`src/rtl/uart_receiver.sv`:
```
// 8N1 UART receiver, 16x oversampled, LSB first, with sticky frame/overrun flags.
// Optional even-parity bit and parity_error output when UART_RX_PARITY_EN is defined.
module uart_receiver #(
    parameter int CLK_FREQ_HZ = 20_000_000,
    parameter int BAUD_RATE   = 115_200,
    parameter int OVERSAMPLE  = 16
) (
    input  logic       clk,
    input  logic       reset_n,
    input  logic       rx_serial_in,
    input  logic       rx_data_ack,
    input  logic       err_clear,
    output logic [7:0] rx_data,
    output logic       rx_data_ready,
    output logic       rx_busy,
    output logic       frame_error,
    output logic       overrun_error,
`ifdef UART_RX_PARITY_EN
    output logic       parity_error,
`endif
    output logic [1:0] rx_state_o
);

    localparam int TICK_DIV = CLK_FREQ_HZ / (BAUD_RATE * OVERSAMPLE);
    localparam int TICK_W   = (TICK_DIV > 1) ? $clog2(TICK_DIV) : 1;
    localparam int SMP_W    = (OVERSAMPLE > 1) ? $clog2(OVERSAMPLE) : 1;
`ifdef UART_RX_PARITY_EN
    localparam int NUM_BITS = 9;
`else
    localparam int NUM_BITS = 8;
`endif
    localparam logic [SMP_W-1:0]  MID_CNT  = SMP_W'(OVERSAMPLE / 2 - 1);
    localparam logic [SMP_W-1:0]  BIT_CNT  = SMP_W'(OVERSAMPLE - 1);
    localparam logic [3:0]        LAST_IDX = 4'(NUM_BITS - 1);
    localparam logic [TICK_W-1:0] TICK_TOP = TICK_W'(TICK_DIV - 1);

    if (TICK_DIV < 1) begin : g_bad_tick_div
        $error("uart_receiver: CLK_FREQ_HZ too low for BAUD_RATE*OVERSAMPLE (TICK_DIV < 1)");
    end

    typedef enum logic [1:0] {
        S_UART_RX_IDLE           = 2'd0,
        S_UART_RX_VALIDATE_START = 2'd1,
        S_UART_RX_READ_DATA      = 2'd2,
        S_UART_RX_STOP           = 2'd3
    } uart_fsm_state_t;

    uart_fsm_state_t   state_q;
    logic              sync1_q, sync2_q, prev_q;
    logic [TICK_W-1:0] tick_cnt_q, tick_cnt_d;
    logic              tick;
    logic              fall_edge;
    logic [SMP_W-1:0]  sample_cnt_q;
    logic [3:0]        bit_idx_q;
    logic [7:0]        shift_q;
    logic [7:0]        rx_data_q;
    logic              rx_data_ready_q;
    logic              frame_error_q;
    logic              overrun_error_q;
`ifdef UART_RX_PARITY_EN
    logic              parity_bit_q;
    logic              parity_error_q;
`endif

    // Two-flop synchronizer plus one extra stage holding the previous synced value.
    always_ff @(posedge clk or negedge reset_n) begin
        if (!reset_n) begin
            sync1_q <= 1'b1;
            sync2_q <= 1'b1;
            prev_q  <= 1'b1;
        end else begin
            sync1_q <= rx_serial_in;
            sync2_q <= sync1_q;
            prev_q  <= sync2_q;
        end
    end

    assign fall_edge = prev_q & ~sync2_q;

    always_comb begin
        tick       = (tick_cnt_q == TICK_TOP);
        tick_cnt_d = tick ? '0 : tick_cnt_q + TICK_W'(1);
    end

    always_ff @(posedge clk or negedge reset_n) begin
        if (!reset_n) begin
            tick_cnt_q <= '0;
        end else begin
            tick_cnt_q <= tick_cnt_d;
        end
    end

    // Handshake: rx_data_ready is the valid; rx_data_ack is a one-cycle ready/consume
    // strobe. A byte completing in the ack cycle replaces the consumed one without overrun.
    always_ff @(posedge clk or negedge reset_n) begin
        if (!reset_n) begin
            state_q         <= S_UART_RX_IDLE;
            sample_cnt_q    <= '0;
            bit_idx_q       <= '0;
            shift_q         <= '0;
            rx_data_q       <= '0;
            rx_data_ready_q <= 1'b0;
            frame_error_q   <= 1'b0;
            overrun_error_q <= 1'b0;
`ifdef UART_RX_PARITY_EN
            parity_bit_q    <= 1'b0;
            parity_error_q  <= 1'b0;
`endif
        end else begin
            if (rx_data_ack) begin
                rx_data_ready_q <= 1'b0;
            end
            // Later assignments below take precedence, so a same-cycle error wins over clear.
            if (err_clear) begin
                frame_error_q   <= 1'b0;
                overrun_error_q <= 1'b0;
`ifdef UART_RX_PARITY_EN
                parity_error_q  <= 1'b0;
`endif
            end

            case (state_q)
                S_UART_RX_IDLE: begin
                    if (fall_edge) begin
                        state_q      <= S_UART_RX_VALIDATE_START;
                        sample_cnt_q <= '0;
                    end
                end

                S_UART_RX_VALIDATE_START: begin
                    if (tick) begin
                        if (sample_cnt_q == MID_CNT) begin
                            sample_cnt_q <= '0;
                            bit_idx_q    <= '0;
                            state_q      <= sync2_q ? S_UART_RX_IDLE : S_UART_RX_READ_DATA;
                        end else begin
                            sample_cnt_q <= sample_cnt_q + SMP_W'(1);
                        end
                    end
                end

                S_UART_RX_READ_DATA: begin
                    if (tick) begin
                        if (sample_cnt_q == BIT_CNT) begin
                            sample_cnt_q <= '0;
                            bit_idx_q    <= bit_idx_q + 4'd1;
`ifdef UART_RX_PARITY_EN
                            if (bit_idx_q == 4'd8) begin
                                parity_bit_q <= sync2_q;
                            end else begin
                                shift_q <= {sync2_q, shift_q[7:1]};
                            end
`else
                            shift_q <= {sync2_q, shift_q[7:1]};
`endif
                            if (bit_idx_q == LAST_IDX) begin
                                state_q <= S_UART_RX_STOP;
                            end
                        end else begin
                            sample_cnt_q <= sample_cnt_q + SMP_W'(1);
                        end
                    end
                end

                S_UART_RX_STOP: begin
                    if (tick) begin
                        if (sample_cnt_q == BIT_CNT) begin
                            sample_cnt_q <= '0;
                            state_q      <= S_UART_RX_IDLE;
                            if (sync2_q) begin
                                if (!rx_data_ready_q || rx_data_ack) begin
                                    rx_data_q       <= shift_q;
                                    rx_data_ready_q <= 1'b1;
                                end else begin
                                    overrun_error_q <= 1'b1;
                                end
`ifdef UART_RX_PARITY_EN
                                if (parity_bit_q != ^shift_q) begin
                                    parity_error_q <= 1'b1;
                                end
`endif
                            end else begin
                                frame_error_q <= 1'b1;
                            end
                        end else begin
                            sample_cnt_q <= sample_cnt_q + SMP_W'(1);
                        end
                    end
                end

                default: begin
                    state_q <= S_UART_RX_IDLE;
                end
            endcase
        end
    end

    assign rx_data       = rx_data_q;
    assign rx_data_ready = rx_data_ready_q;
    assign rx_busy       = (state_q != S_UART_RX_IDLE);
    assign frame_error   = frame_error_q;
    assign overrun_error = overrun_error_q;
`ifdef UART_RX_PARITY_EN
    assign parity_error  = parity_error_q;
`endif
    assign rx_state_o    = state_q;

endmodule

```
`config.mk`:
```
export PLATFORM = ihp-sg13g2
export DESIGN_NAME = uart_receiver
export DESIGN_NICKNAME = d
export VERILOG_FILES = /design/src/rtl/uart_receiver.sv
export SDC_FILE = /design/constraint.sdc
export NUM_CORES = 1
export LEC_CHECK = 0
export ABC_AREA = 1
export ABC_CLOCK_PERIOD_IN_PS = 2950
export BUFFER_PORTS_ARGS = -buffer_cell sg13g2_buf_2
export CELL_PAD_IN_SITES_DETAIL_PLACEMENT = 0
export CELL_PAD_IN_SITES_GLOBAL_PLACEMENT = 1
export CORE_UTILIZATION = 49
export DETAILED_ROUTE_END_ITERATION = 6
export PLACE_DENSITY = 0.85
export SETUP_SLACK_MARGIN = 0.1
export SLEW_MARGIN = 20
export SYNTH_ARGS = -nofsm -noshare
export SYNTH_HDL_FRONTEND = slang
export SYNTH_SLANG_ARGS = --single-unit
```
`constraint.sdc`:
```
create_clock -name clk -period 2.95 [get_ports clk]
set_clock_uncertainty 0.15 [all_clocks]
set_input_delay 0 -clock clk [delete_from_list [all_inputs] [get_ports clk]]
set_output_delay 0 -clock clk [all_outputs]
set_load 0.005 [all_outputs]
```
=== Word-level counts from Yosys, hierarchy flattened ===
Cells that the tools add are included.
Widths: inputs -> output; s select.

* Register bits: 36
* Word-level logic and storage cells: 83

* Add/subtract/negate cells: 3
* Equal/unequal tests: 16
* Mux-type cells: 39
* Bitwise logic cells: 2
* Reduce and logical (&&, ||, !) cells: 11

{| class="wikitable"
|+ Operators with widths
! cell !! count
|-
| $mux 4 || 10
|-
| $mux 2 || 9
|-
| $mux 1 || 17
|-
| $ne 2x2->1 const B || 8
|-
| $add 4x1->4 const B || 3
|-
| $pmux 4 s3 || 1
|-
| $reduce_and 5->1 || 2
|-
| $eq 4x3->1 const B || 2
|-
| $eq 4x4->1 const B || 2
|-
| $pmux 2 s4 || 1
|-
| $pmux 4 s2 || 1
|-
| $reduce_and 8->1 || 1
|-
| $reduce_and 3->1 || 2
|-
| $eq 2x2->1 const B || 2
|-
| $reduce_bool 2->1 || 2
|-
| $eq 2x1->1 const B || 1
|-
| $logic_not 2->1 || 1
|-
| $ne 2x1->1 const B || 1
|-
| $reduce_or 2->1 || 1
|-
| $and 1x1->1 || 1
|-
| $logic_not 1->1 || 1
|-
| $logic_or 1x1->1 || 1
|-
| $not 1->1 || 1
|}

=== Longest topological paths before layout ===
Gate-level depths: netlist (run 1).

* Depth after elaboration: 7
* Gate-level depth with buffers: 9
* Mapped depth without buffers: 9

=== Worst setup path after synthesis (run 1) ===
OpenSTA, ideal clock, no wires.

* Path kind: register -> register
* Start point: reg tick_cnt_q[0]
* End point: reg rx_data_q[0] (netlist: rx_data[0])
* Library setup time: 119 ps
* Data arrival time: 833 ps
* Data required time: 2681 ps
* Slack: 1848 ps
* Stages on the path, launching flop included: 10
* Buffers on the path: 0
* Cells stage by stage: dfrbpq_1 -> nand2_2 -> inv_1 -> nand2_1 -> inv_2 -> nand3_1 -> nor2b_2 -> inv_4 -> nand2_1 -> nand2_1

* Longest elaborated chain between the ends: 2

{| class="wikitable"
|+ Ends and longest elaborated chain
! element !! RTL line !! RTL
|-
| start: declaration || 50 || <nowiki>logic [TICK_W-1:0] tick_cnt_q, tick_cnt_d;</nowiki>
|-
| start signal: assignment || 89 || <nowiki>tick_cnt_q <= tick_cnt_d;</nowiki>
|-
| $eq 4x4->1 || 81 || <nowiki>tick = (tick_cnt_q == TICK_TOP);</nowiki>
|-
| $reduce_and 5->1 (no source line) || n/a ||
|-
| end signal: assignment || 172 || <nowiki>rx_data_q <= shift_q;</nowiki>
|-
| end: declaration || 56 || <nowiki>logic [7:0] rx_data_q;</nowiki>
|}

No other way between the ends.
A chain may end at the register's enable or synchronous reset.

=== Worst setup path after layout (run 1) ===
* Start point: reg tick_cnt_q[0]
* End point: reg shift_q[2]

* Longest elaborated chain between the ends: 2

{| class="wikitable"
|+ Ends and longest elaborated chain
! element !! RTL line !! RTL
|-
| $eq 4x4->1 || 81 ||
|-
| $reduce_and 3->1 (no source line) || n/a ||
|-
| end signal: assignment || 154 || <nowiki>shift_q <= {sync2_q, shift_q[7:1]};</nowiki>
|-
| end: declaration || 55 || <nowiki>logic [7:0] shift_q;</nowiki>
|}

No other way between the ends.

==> results of run 1 <==
final cells by class:
class	count	share of cell area
multi-input combinational	118	0.292
sequential	36	0.534
inverter	22	0.0385
timing repair buffer	31	0.0890
clock inverter	4	0.00659
clock buffer	9	0.0396
sequential cells by signal, indices dropped and copies added, names as in the netlist, 2 cells and up:
signal        flops
tick_cnt_q        4
sample_cnt_q      4
bit_idx_q         4
shift_q           8
rx_data           8
rx_state_o        2
synthesized netlist by cell type:
cell type,count
inv_4,1
nor2b_1,3
nand2b_1,2
inv_1,20
dfrbpq_1,36
inv_2,1
xnor2_1,1
buf_1,2
nor3_1,5
o21ai_1,12
nand2_1,52
nor2_1,19
a21oi_1,10
nand3b_1,1
nand3_1,9
nor3_2,1
nand2_2,2
nor2b_2,1
metrics by stage:
| stage | hold slack, ps | utilization |
|---|---|---|
| 6_report | 51.6 | 0.606 |
| 5_1_grt | 58.3 | 0.606 |
| 4_1_cts | 55.4 | 0.606 |
| 3_5_place_dp | -39.0 | 0.566 |
| 3_3_place_gp | -39.5 | 0.566 |
| 2_1_floorplan | -99.2 | - |
kinds of logic (layout without fill, tap and decap cells):
group                     count (synthesis)  in the layout  share of synthesized area
AOI/OAI and AO/OA                        22             22                     0.0695
xor gates and xnor gates                  1              1                    0.00506
buffers and inverters                    24             66                     0.0493
DFF                                      36             36                      0.614
and+or+nand+nor                          95             95                      0.262
metal layers:
| metal | up-vias | routed length (µm) | global-route usage |
|---|---|---|---|
| Metal2 | 538 | 2280 | 0.135 |
| Metal4 | 0 | 71 | 0 |
| Metal5 | - | 0 | 0 |
| Metal1 | 672 | - | - |
| Metal3 | 15 | 1940 | 0.0812 |
critical path: stages (launching register included):
cell	delay [ps]
dfrbpq_1	230
nand2_2	70
inv_1	40
nand2_1	70
inv_2	80
nand3_1	200
buf_1	150
buf_1	140
nor2_1	80
a21oi_1	40
report_power, final:
group          switching (mW)  internal (mW)
sequential             0.0194          0.703
clock                   0.109          0.116
combinational          0.0823         0.0532
total                   0.211          0.871
worst paths after layout:
path                                         start                endpoint  slack [ps]
hold / removal                   sync1_q$_DFF_PN1_       sync2_q$_DFF_PN1_          50
max in group asynchronous                  reset_n  rx_data[6]$_DFFE_PN0P_        1920
setup / recovery           tick_cnt_q[0]$_DFF_PN0_  shift_q[2]$_DFFE_PN0P_        1570
min in group asynchronous                  reset_n  shift_q[0]$_DFFE_PN0P_         210
setup reg to reg           tick_cnt_q[0]$_DFF_PN0_  shift_q[2]$_DFFE_PN0P_        1570
hold reg to reg                  sync1_q$_DFF_PN1_       sync2_q$_DFF_PN1_          50
==> results.yml, run 1 <==
status:
  status: "finished, final reports clean"
synthesis:
  ys_ff_latch: 36
  synth.distinct_cells: 18
  syn_area_um2: 2870
  netlist_instances: 178
  synth_nets: 183
  post-synth-top-area-fraction: 0.614
  syn_avg_cell_area_um2: 16.1
  synthTopCellsByArea: "dfrbpq_1 (61%), nand2_1 (13%), nor2_1 (4.8%)"
  ys_warn_count: 1
  netlist.top_cell.by_area: "dfrbpq_1"
  synth-seq-area-share: 0.614
floorplan:
  core_area_um2: 5450
  io_pins: 19
  num_rows: 19
  start_util: 0.527
  die_y_um: 112
  die_area_um2: 12400
  die_x_um: 112
  n_tap_cell: 0
layout:
  layout_common_cells: "nand2_1 (52), dfrbpq_1 (36), inv_1 (24), nor2_1 (19), buf_2 (18)"
  postLayoutCellArea_um2: 3300
  multi_input_area_um2: 965
  drive_above_1_share: 0.150
  final.fill_count: 277
  finalNetCount: 223
  diodes: 0
  regArea_um2: 1760
  finalNonFillerCells: 220
  layout_commonest_cell: "nand2_1"
  area_growth_pct: 15.0
timing:
  fin_setup_tns_ps: 0
  max-slew-margin-rel: 0.902
  fanout_violations: 0
  drv_slew: 0
  hold_viol: 0
  tightest_slew_ps: 245
  rsz0062_at_grt: "false"
  timing.final.ws_setup_ps: 1570
  setup_viol: 0
  fmax_mhz: 727
  finalCriticalPeriod_ps: 1380
  period_share: 0.466
clocking:
  root_buffer: "buf_4"
  h-tree-depth: 3
  cts_setup_buffers: 0
  clockBufferDepth: 2
  cts_hold_buf: 4
  clk_latency_ps: 220
  clk_pin_slew_ps: 40
  cts-buffers-inserted: 9
  cts_tree: "built"
  cts_resized: 0
  clock_sinks: 36
placed_design:
  numPortBuffers: 18
  gp_congestion: 0.453
  hpwl_um: 3290
  placed_cells: 203
  dp_slack_ps: 1590
  dpl_cell_area_um2: 3080
detailed_routing:
  viasPerCell: 5.57
  ant_nets: 0
  drt_wl_total_um: 4290
  drc_errors: 0
  wire_per_inst_um: 19.5
  first_pass_iters: 4
  drtIter0Drc: 61
  dr_total_vias: 1225
power_and_ir_drop:
  power_density_nw_per_um2: 328
  total_power_mw: 1.08
  p_leak_nw: 152
  ir_drop_v: 0.00543
global_route:
  grt_pass1_vias: 1277
  grt_usage: 0.0524
  grt_pass1_wl_um: 7240
  overflow: 0
  antenna_found_initial: 0
  grt_max_degree: 9
setup_path:
  rr_worst_depth: 9
  start_kind: "flop"
  required_ps: 2890
  arrival_ps: 1320
  crit_fanout: 8
  worstSetupPathType: "flop to flop"
  end_kind: "flop"
hold_path:
  min_path_type: "flop to flop"
  holdPathStages: 0
job:
  cap_violations: 0
No activity file was read; power rests on OpenSTA's default activity.
==> inputs of run 2 (changes only) <==
- ABC_AREA: 1 -> 0
- ABC_CLOCK_PERIOD_IN_PS: 2950 -> 1400
- CORE_UTILIZATION: 49 -> 47
- PLACE_DENSITY: 0.85 -> 0.79
- clock period: 2.95 -> 1.4 ns (I/O delays scaled with it)
==> results.yml, run 2 <==
timing:
  period_share: 0.927
  drv_slew: 0
  finalCriticalPeriod_ps: 1300
  fmax_mhz: 770
  tightest_slew_ps: 218
  rsz0062_at_grt: "true"
  fin_setup_tns_ps: 0
  fanout_violations: 0
  setup_viol: 0
  max-slew-margin-rel: 0.913
  hold_viol: 0
clocking:
  h-tree-depth: 3
  clk_latency_ps: 220
  cts_tree: "built"
  clock_sinks: 36
  clockBufferDepth: 2
  cts-buffers-inserted: 9
  clk_pin_slew_ps: 40
  root_buffer: "buf_4"
floorplan:
  die_x_um: 114
  num_rows: 20
  start_util: 0.493
  io_pins: 19
  die_y_um: 114
  die_area_um2: 12900
  n_tap_cell: 0
  core_area_um2: 5910
layout:
  final.fill_count: 306
  diodes: 0
  finalNetCount: 202
  layout_commonest_cell: "dfrbpq_1"
  layout_common_cells: "dfrbpq_1 (33), buf_2 (19), buf_1 (19), mux2_1 (15), inv_1 (14)"
  drive_above_1_share: 0.206
  finish.utilization: 0.592
  area_growth_pct: 20.1
  finalNonFillerCells: 199
detailed_routing:
  first_pass_iters: 4
  wl_metal2_um: 2670
  wire_per_inst_um: 23.2
  metal3_length_um: 1880
  wl_metal4_um: 72
  ant_nets: 0
  drt_wl_total_um: 4620
  dr_total_vias: 1218
  drtIter0Drc: 62
  top_layer_used: "Metal4"
  drc_errors: 0
  viasPerCell: 6.12
synthesis:
  synth-seq-area-share: 0.605
  ys_ff_latch: 36
  synthTopCellsByArea: "dfrbpq_1 (60%), mux2_1 (9.3%), nand2_1 (2.5%)"
  yosys.cell_count.top_type: "dfrbpq_1"
  synth.distinct_cells: 27
  netlist.top_cell.by_area: "dfrbpq_1"
  ys_warn_count: 1
  yosys_most_used_dff: "dfrbpq_1"
  synth_nets: 150
  syn_area_um2: 2920
  synthTopCellsByCount: "dfrbpq_1 (36), mux2_1 (15), inv_1 (10), nand2_1 (10), nand3_1 (8)"
  netlist_instances: 145
  syn_avg_cell_area_um2: 20.1
  post-synth-top-area-fraction: 0.605
setup_path:
  required_ps: 1350
  cp_slowest_cell: "dfrbpq_2"
  crit_fanout: 8
  arrival_ps: 1250
  start_kind: "flop"
  worstSetupPathType: "flop to flop"
  end_kind: "flop"
  cp_num_buf_inv: 1
  crit_path_max_incr_delay_ps: 210
  crit_chain: "nand3_1 -> nor3_2 -> nand4_1 -> buf_4 -> mux2_1"
  crit_family: "simple AND/OR/NAND/NOR gates"
placed_design:
  numPortBuffers: 18
  gp_congestion: 0.468
  hpwl_um: 3290
  placed_cells: 173
global_route:
  grt_pass1_wl_um: 7180
  antenna_found_initial: 0
  grt_pass1_vias: 1149
  grt_max_degree: 9
  grt_usage: 0.0531
  overflow: 0
power_and_ir_drop:
  ir_drop_v: 0.00593
  power_density_nw_per_um2: 596
  p_leak_nw: 171
job:
  cap_violations: 0
hold_path:
  min_path_type: "flop to flop"
status:
  status: "finished, final reports clean"
## run 2: cell types whose count changed after synthesis, sizes merged, moves of 12 or more
cell   previous run  this run
nor2             19         6
inv              22        10
mux2              0        15
nand2            54        10
## run 2: cells by family after synthesis
logic type,count (synthesis),synth area share
and+or+nand+nor,57,0.189
DFF,36,0.605
AOI/OAI and AO/OA,20,0.0696
muxes,15,0.0933
buffers and inverters,15,0.0336
xor gates and xnor gates,2,0.00995
## run 2: final timing paths
path	depth (start not counted)	startpoint	slack [ps]	endpoint
worst min register to register	0	sync1_q$_DFF_PN1_	40	sync2_q$_DFF_PN1_
worst max-delay path	5	sample_cnt_q[0]$_DFFE_PN0P_	100	rx_data[6]$_DFFE_PN0P_
max in group asynchronous	4	reset_n	480	rx_data[0]$_DFFE_PN0P_
worst max register to register	5	sample_cnt_q[0]$_DFFE_PN0P_	100	rx_data[6]$_DFFE_PN0P_
worst min-delay path	0	sync1_q$_DFF_PN1_	40	sync2_q$_DFF_PN1_
min in group asynchronous	2	reset_n	220	bit_idx_q[3]$_DFFE_PN0P_
## run 2: worst reg2reg max path: stages (launching register included)
cell      delay (ps)
dfrbpq_2         210
nand3_1          200
nor3_2           190
nand4_1          150
buf_4            140
mux2_1           150
## run 2: power breakdown
part	switching (mW)	total (mW)	internal, mW
Combinational	0.0711	0.135	0.0635
Sequential	0.0299	1.47	1.44
Clock	0.235	0.479	0.244
Total	0.336	2.09	1.75
## run 2: per-stage QoR
| step | instance area (µm²) | setup WS, ps | power [mW] | hold WS, ps |
|---|---|---|---|---|
| 3_3_place_gp | 3170 | 165 | 1.59 | -41.8 |
| 4_1_cts | 3390 | 145 | 2.07 | 42.3 |
| 3_5_place_dp | 3170 | 160 | 1.59 | -41.2 |
| 5_1_grt | 3500 | 48.6 | 2.16 | 42.6 |
| 2_1_floorplan | 2920 | 172 | 1.54 | -99.2 |
| 6_report | 3500 | 102 | 2.09 | 41.8 |
## run 2: metal layers
| layer | vias up | track usage |
|---|---|---|
| Metal1 | 651 | - |
| Metal2 | 554 | 0.149 |
| Metal3 | 13 | 0.0725 |
| Metal4 | 0 | 0 |
| Metal5 | - | 0 |
## run 2: cell type report
type,count,area [µm²],share of cell area
flip-flops and latches,36,1770,0.505
multi-input cells,94,1080,0.307
repair buffers,46,452,0.129
clock buffers,9,131,0.0373
inverters,10,54.4,0.0155
clock inverters,4,21.8,0.00621
## run 2: timing repair
action                                 CTS  global route
setup buffers                            0             9
setup endpoints to repair                0            20
endpoints found under the hold margin   10             0
hold buffers                             4             0
resized for setup                        0             9
==> inputs of run 3 (changes only) <==
- ABC_CLOCK_PERIOD_IN_PS: 1400 -> 1300
- clock period: 1.4 -> 1.3 ns (I/O delays scaled with it)
==> results.yml, run 3 (synthesized netlist as in run 2, its figures left out) <==
status:
  status: "finished, final reports clean"
setup_path:
  r2r_start: "sample_cnt_q[2]$_DFFE_PN0P_"
  arrival_ps: 1170
  critPathLaunch: "sample_cnt_q[2]$_DFFE_PN0P_"
  worstSetupPathType: "flop to flop"
  regToRegSetupSlack_ps: 70
  rr_worst_depth: 8
  r2r-end: "frame_error$_DFF_PN0_"
  end_kind: "flop"
  crit_fanout: 4
  endpoint: "frame_error$_DFF_PN0_"
  required_ps: 1240
  start_kind: "flop"
power_and_ir_drop:
  power_density_nw_per_um2: 638
  ir_drop_v: 0.00837
  p_leak_nw: 165
layout:
  layout_commonest_cell: "dfrbpq_1"
  drive_above_1_share: 0.244
  postLayoutCellArea_um2: 3610
  final.fill_count: 301
  layout_common_cells: "dfrbpq_1 (30), buf_1 (27), buf_2 (26), mux2_1 (15), inv_1 (14)"
  finalNetCount: 213
  area_growth_pct: 23.8
  finish.utilization: 0.610
  diodes: 0
placed_design:
  numPortBuffers: 18
  gp_congestion: 0.454
  dpl_cell_area_um2: 3170
  hpwl_um: 3380
global_route:
  antenna_found_initial: 0
  overflow: 0
  grt_pass1_vias: 1301
  grt_max_degree: 9
  grt_pass1_wl_um: 7860
  grt_usage: 0.0568
floorplan:
  n_tap_cell: 0
  die_area_um2: 12900
  die_x_um: 114
  start_util: 0.493
  io_pins: 19
  die_y_um: 114
  core_area_um2: 5910
  num_rows: 20
timing:
  hold_viol: 0
  finalCriticalPeriod_ps: 1230
  period_share: 0.948
  setup_viol: 0
  max-slew-margin-rel: 0.914
  rsz0062_at_grt: "true"
  fmax_mhz: 812
  drv_slew: 0
  fanout_violations: 0
  tightest_slew_ps: 216
detailed_routing:
  wl_metal4_um: 233
  viasPerCell: 6.09
  first_pass_iters: 4
  wl_metal2_um: 2620
  drt_wl_total_um: 4840
  wire_per_inst_um: 22.7
  drc_errors: 0
  ant_nets: 0
  metal3_length_um: 1980
  drtIter0Drc: 170
  dr_total_vias: 1298
clocking:
  clk_latency_ps: 220
  h-tree-depth: 3
  clk_pin_slew_ps: 50
  root_buffer: "buf_4"
  cts-buffers-inserted: 9
  cts_tree: "built"
  clock_sinks: 36
  clockBufferDepth: 2
hold_path:
  min_path_type: "flop to flop"
job:
  cap_violations: 0
-- run 3: changes by cell type in the layout (fill, tap and decap cells not counted), moves of 2 or more --
| cell | before | now |
|---|---|---|
| buf_8 | 2 | 0 |
| dfrbpq_1 | 33 | 30 |
| buf_1 | 19 | 27 |
| buf_2 | 19 | 26 |
| dfrbpq_2 | 3 | 6 |
-- run 3: critical path, stage by stage (launching register included) --
cell      delay, ps
dfrbpq_2        200
nand3_1          80
buf_4            90
nor3_2          110
buf_2           120
buf_1            80
buf_2            80
nand4_1         110
o21ai_1          70
-- run 3: layout make-up --
cell class                 count  area (µm²)  share of cell area
multi-input combinational     94        1090               0.302
clock buffer                  12         152              0.0422
sequential                    36        1770               0.491
timing repair buffer          57         519               0.144
clock inverter                 4        21.8             0.00603
inverter                      10        54.4              0.0151
-- run 3: timing repair --
action | in CTS | in global routing
hold endpoints to repair | 7 | 0
setup buffers | 8 | 9
pin swaps | 4 | 7
resized for setup | 8 | 9
hold buffers | 4 | 0
endpoints found under the setup margin | 25 | 28
-- run 3: worst min-delay path by stage --
stage	cells past startpoint	start	slack, ps	end
after detailed placement	2	rx_serial_in	-40	sync1_q$_DFF_PN1_
after floorplan	1	rx_serial_in	-100	sync1_q$_DFF_PN1_
after CTS	0	sync1_q$_DFF_PN1_	50	sync2_q$_DFF_PN1_
after global routing	0	sync1_q$_DFF_PN1_	60	sync2_q$_DFF_PN1_
after global placement	2	rx_serial_in	-40	sync1_q$_DFF_PN1_
final	0	sync1_q$_DFF_PN1_	50	sync2_q$_DFF_PN1_
-- run 3: per-stage QoR --
step	power, mW	setup slack (ps)	instances	TNS (ps)	hold slack (ps)
6_report	2.30	68.2	213	0	51.0
2_1_floorplan	1.67	86.1	145	0	-99.2
3_3_place_gp	1.71	23.8	176	0	-39.0
4_1_cts	2.30	65.9	204	0	54.5
3_5_place_dp	1.72	2.65	176	0	-41.7
5_1_grt	2.39	-9.26	213	-11.9	61.2
-- run 3: layer usage --
layer   vias up  track usage  share of wire
Metal5        -            0         0.0010
Metal2      571        0.150           0.54
Metal3       51       0.0839           0.41
Metal1      674            -              -
Metal4        2      0.00150          0.048
-- run 3: where the power goes --
group,internal [mW],switching [mW],total [mW]
Clock,0.289,0.270,0.559
Combinational,0.0792,0.0879,0.167
Sequential,1.56,0.0238,1.58
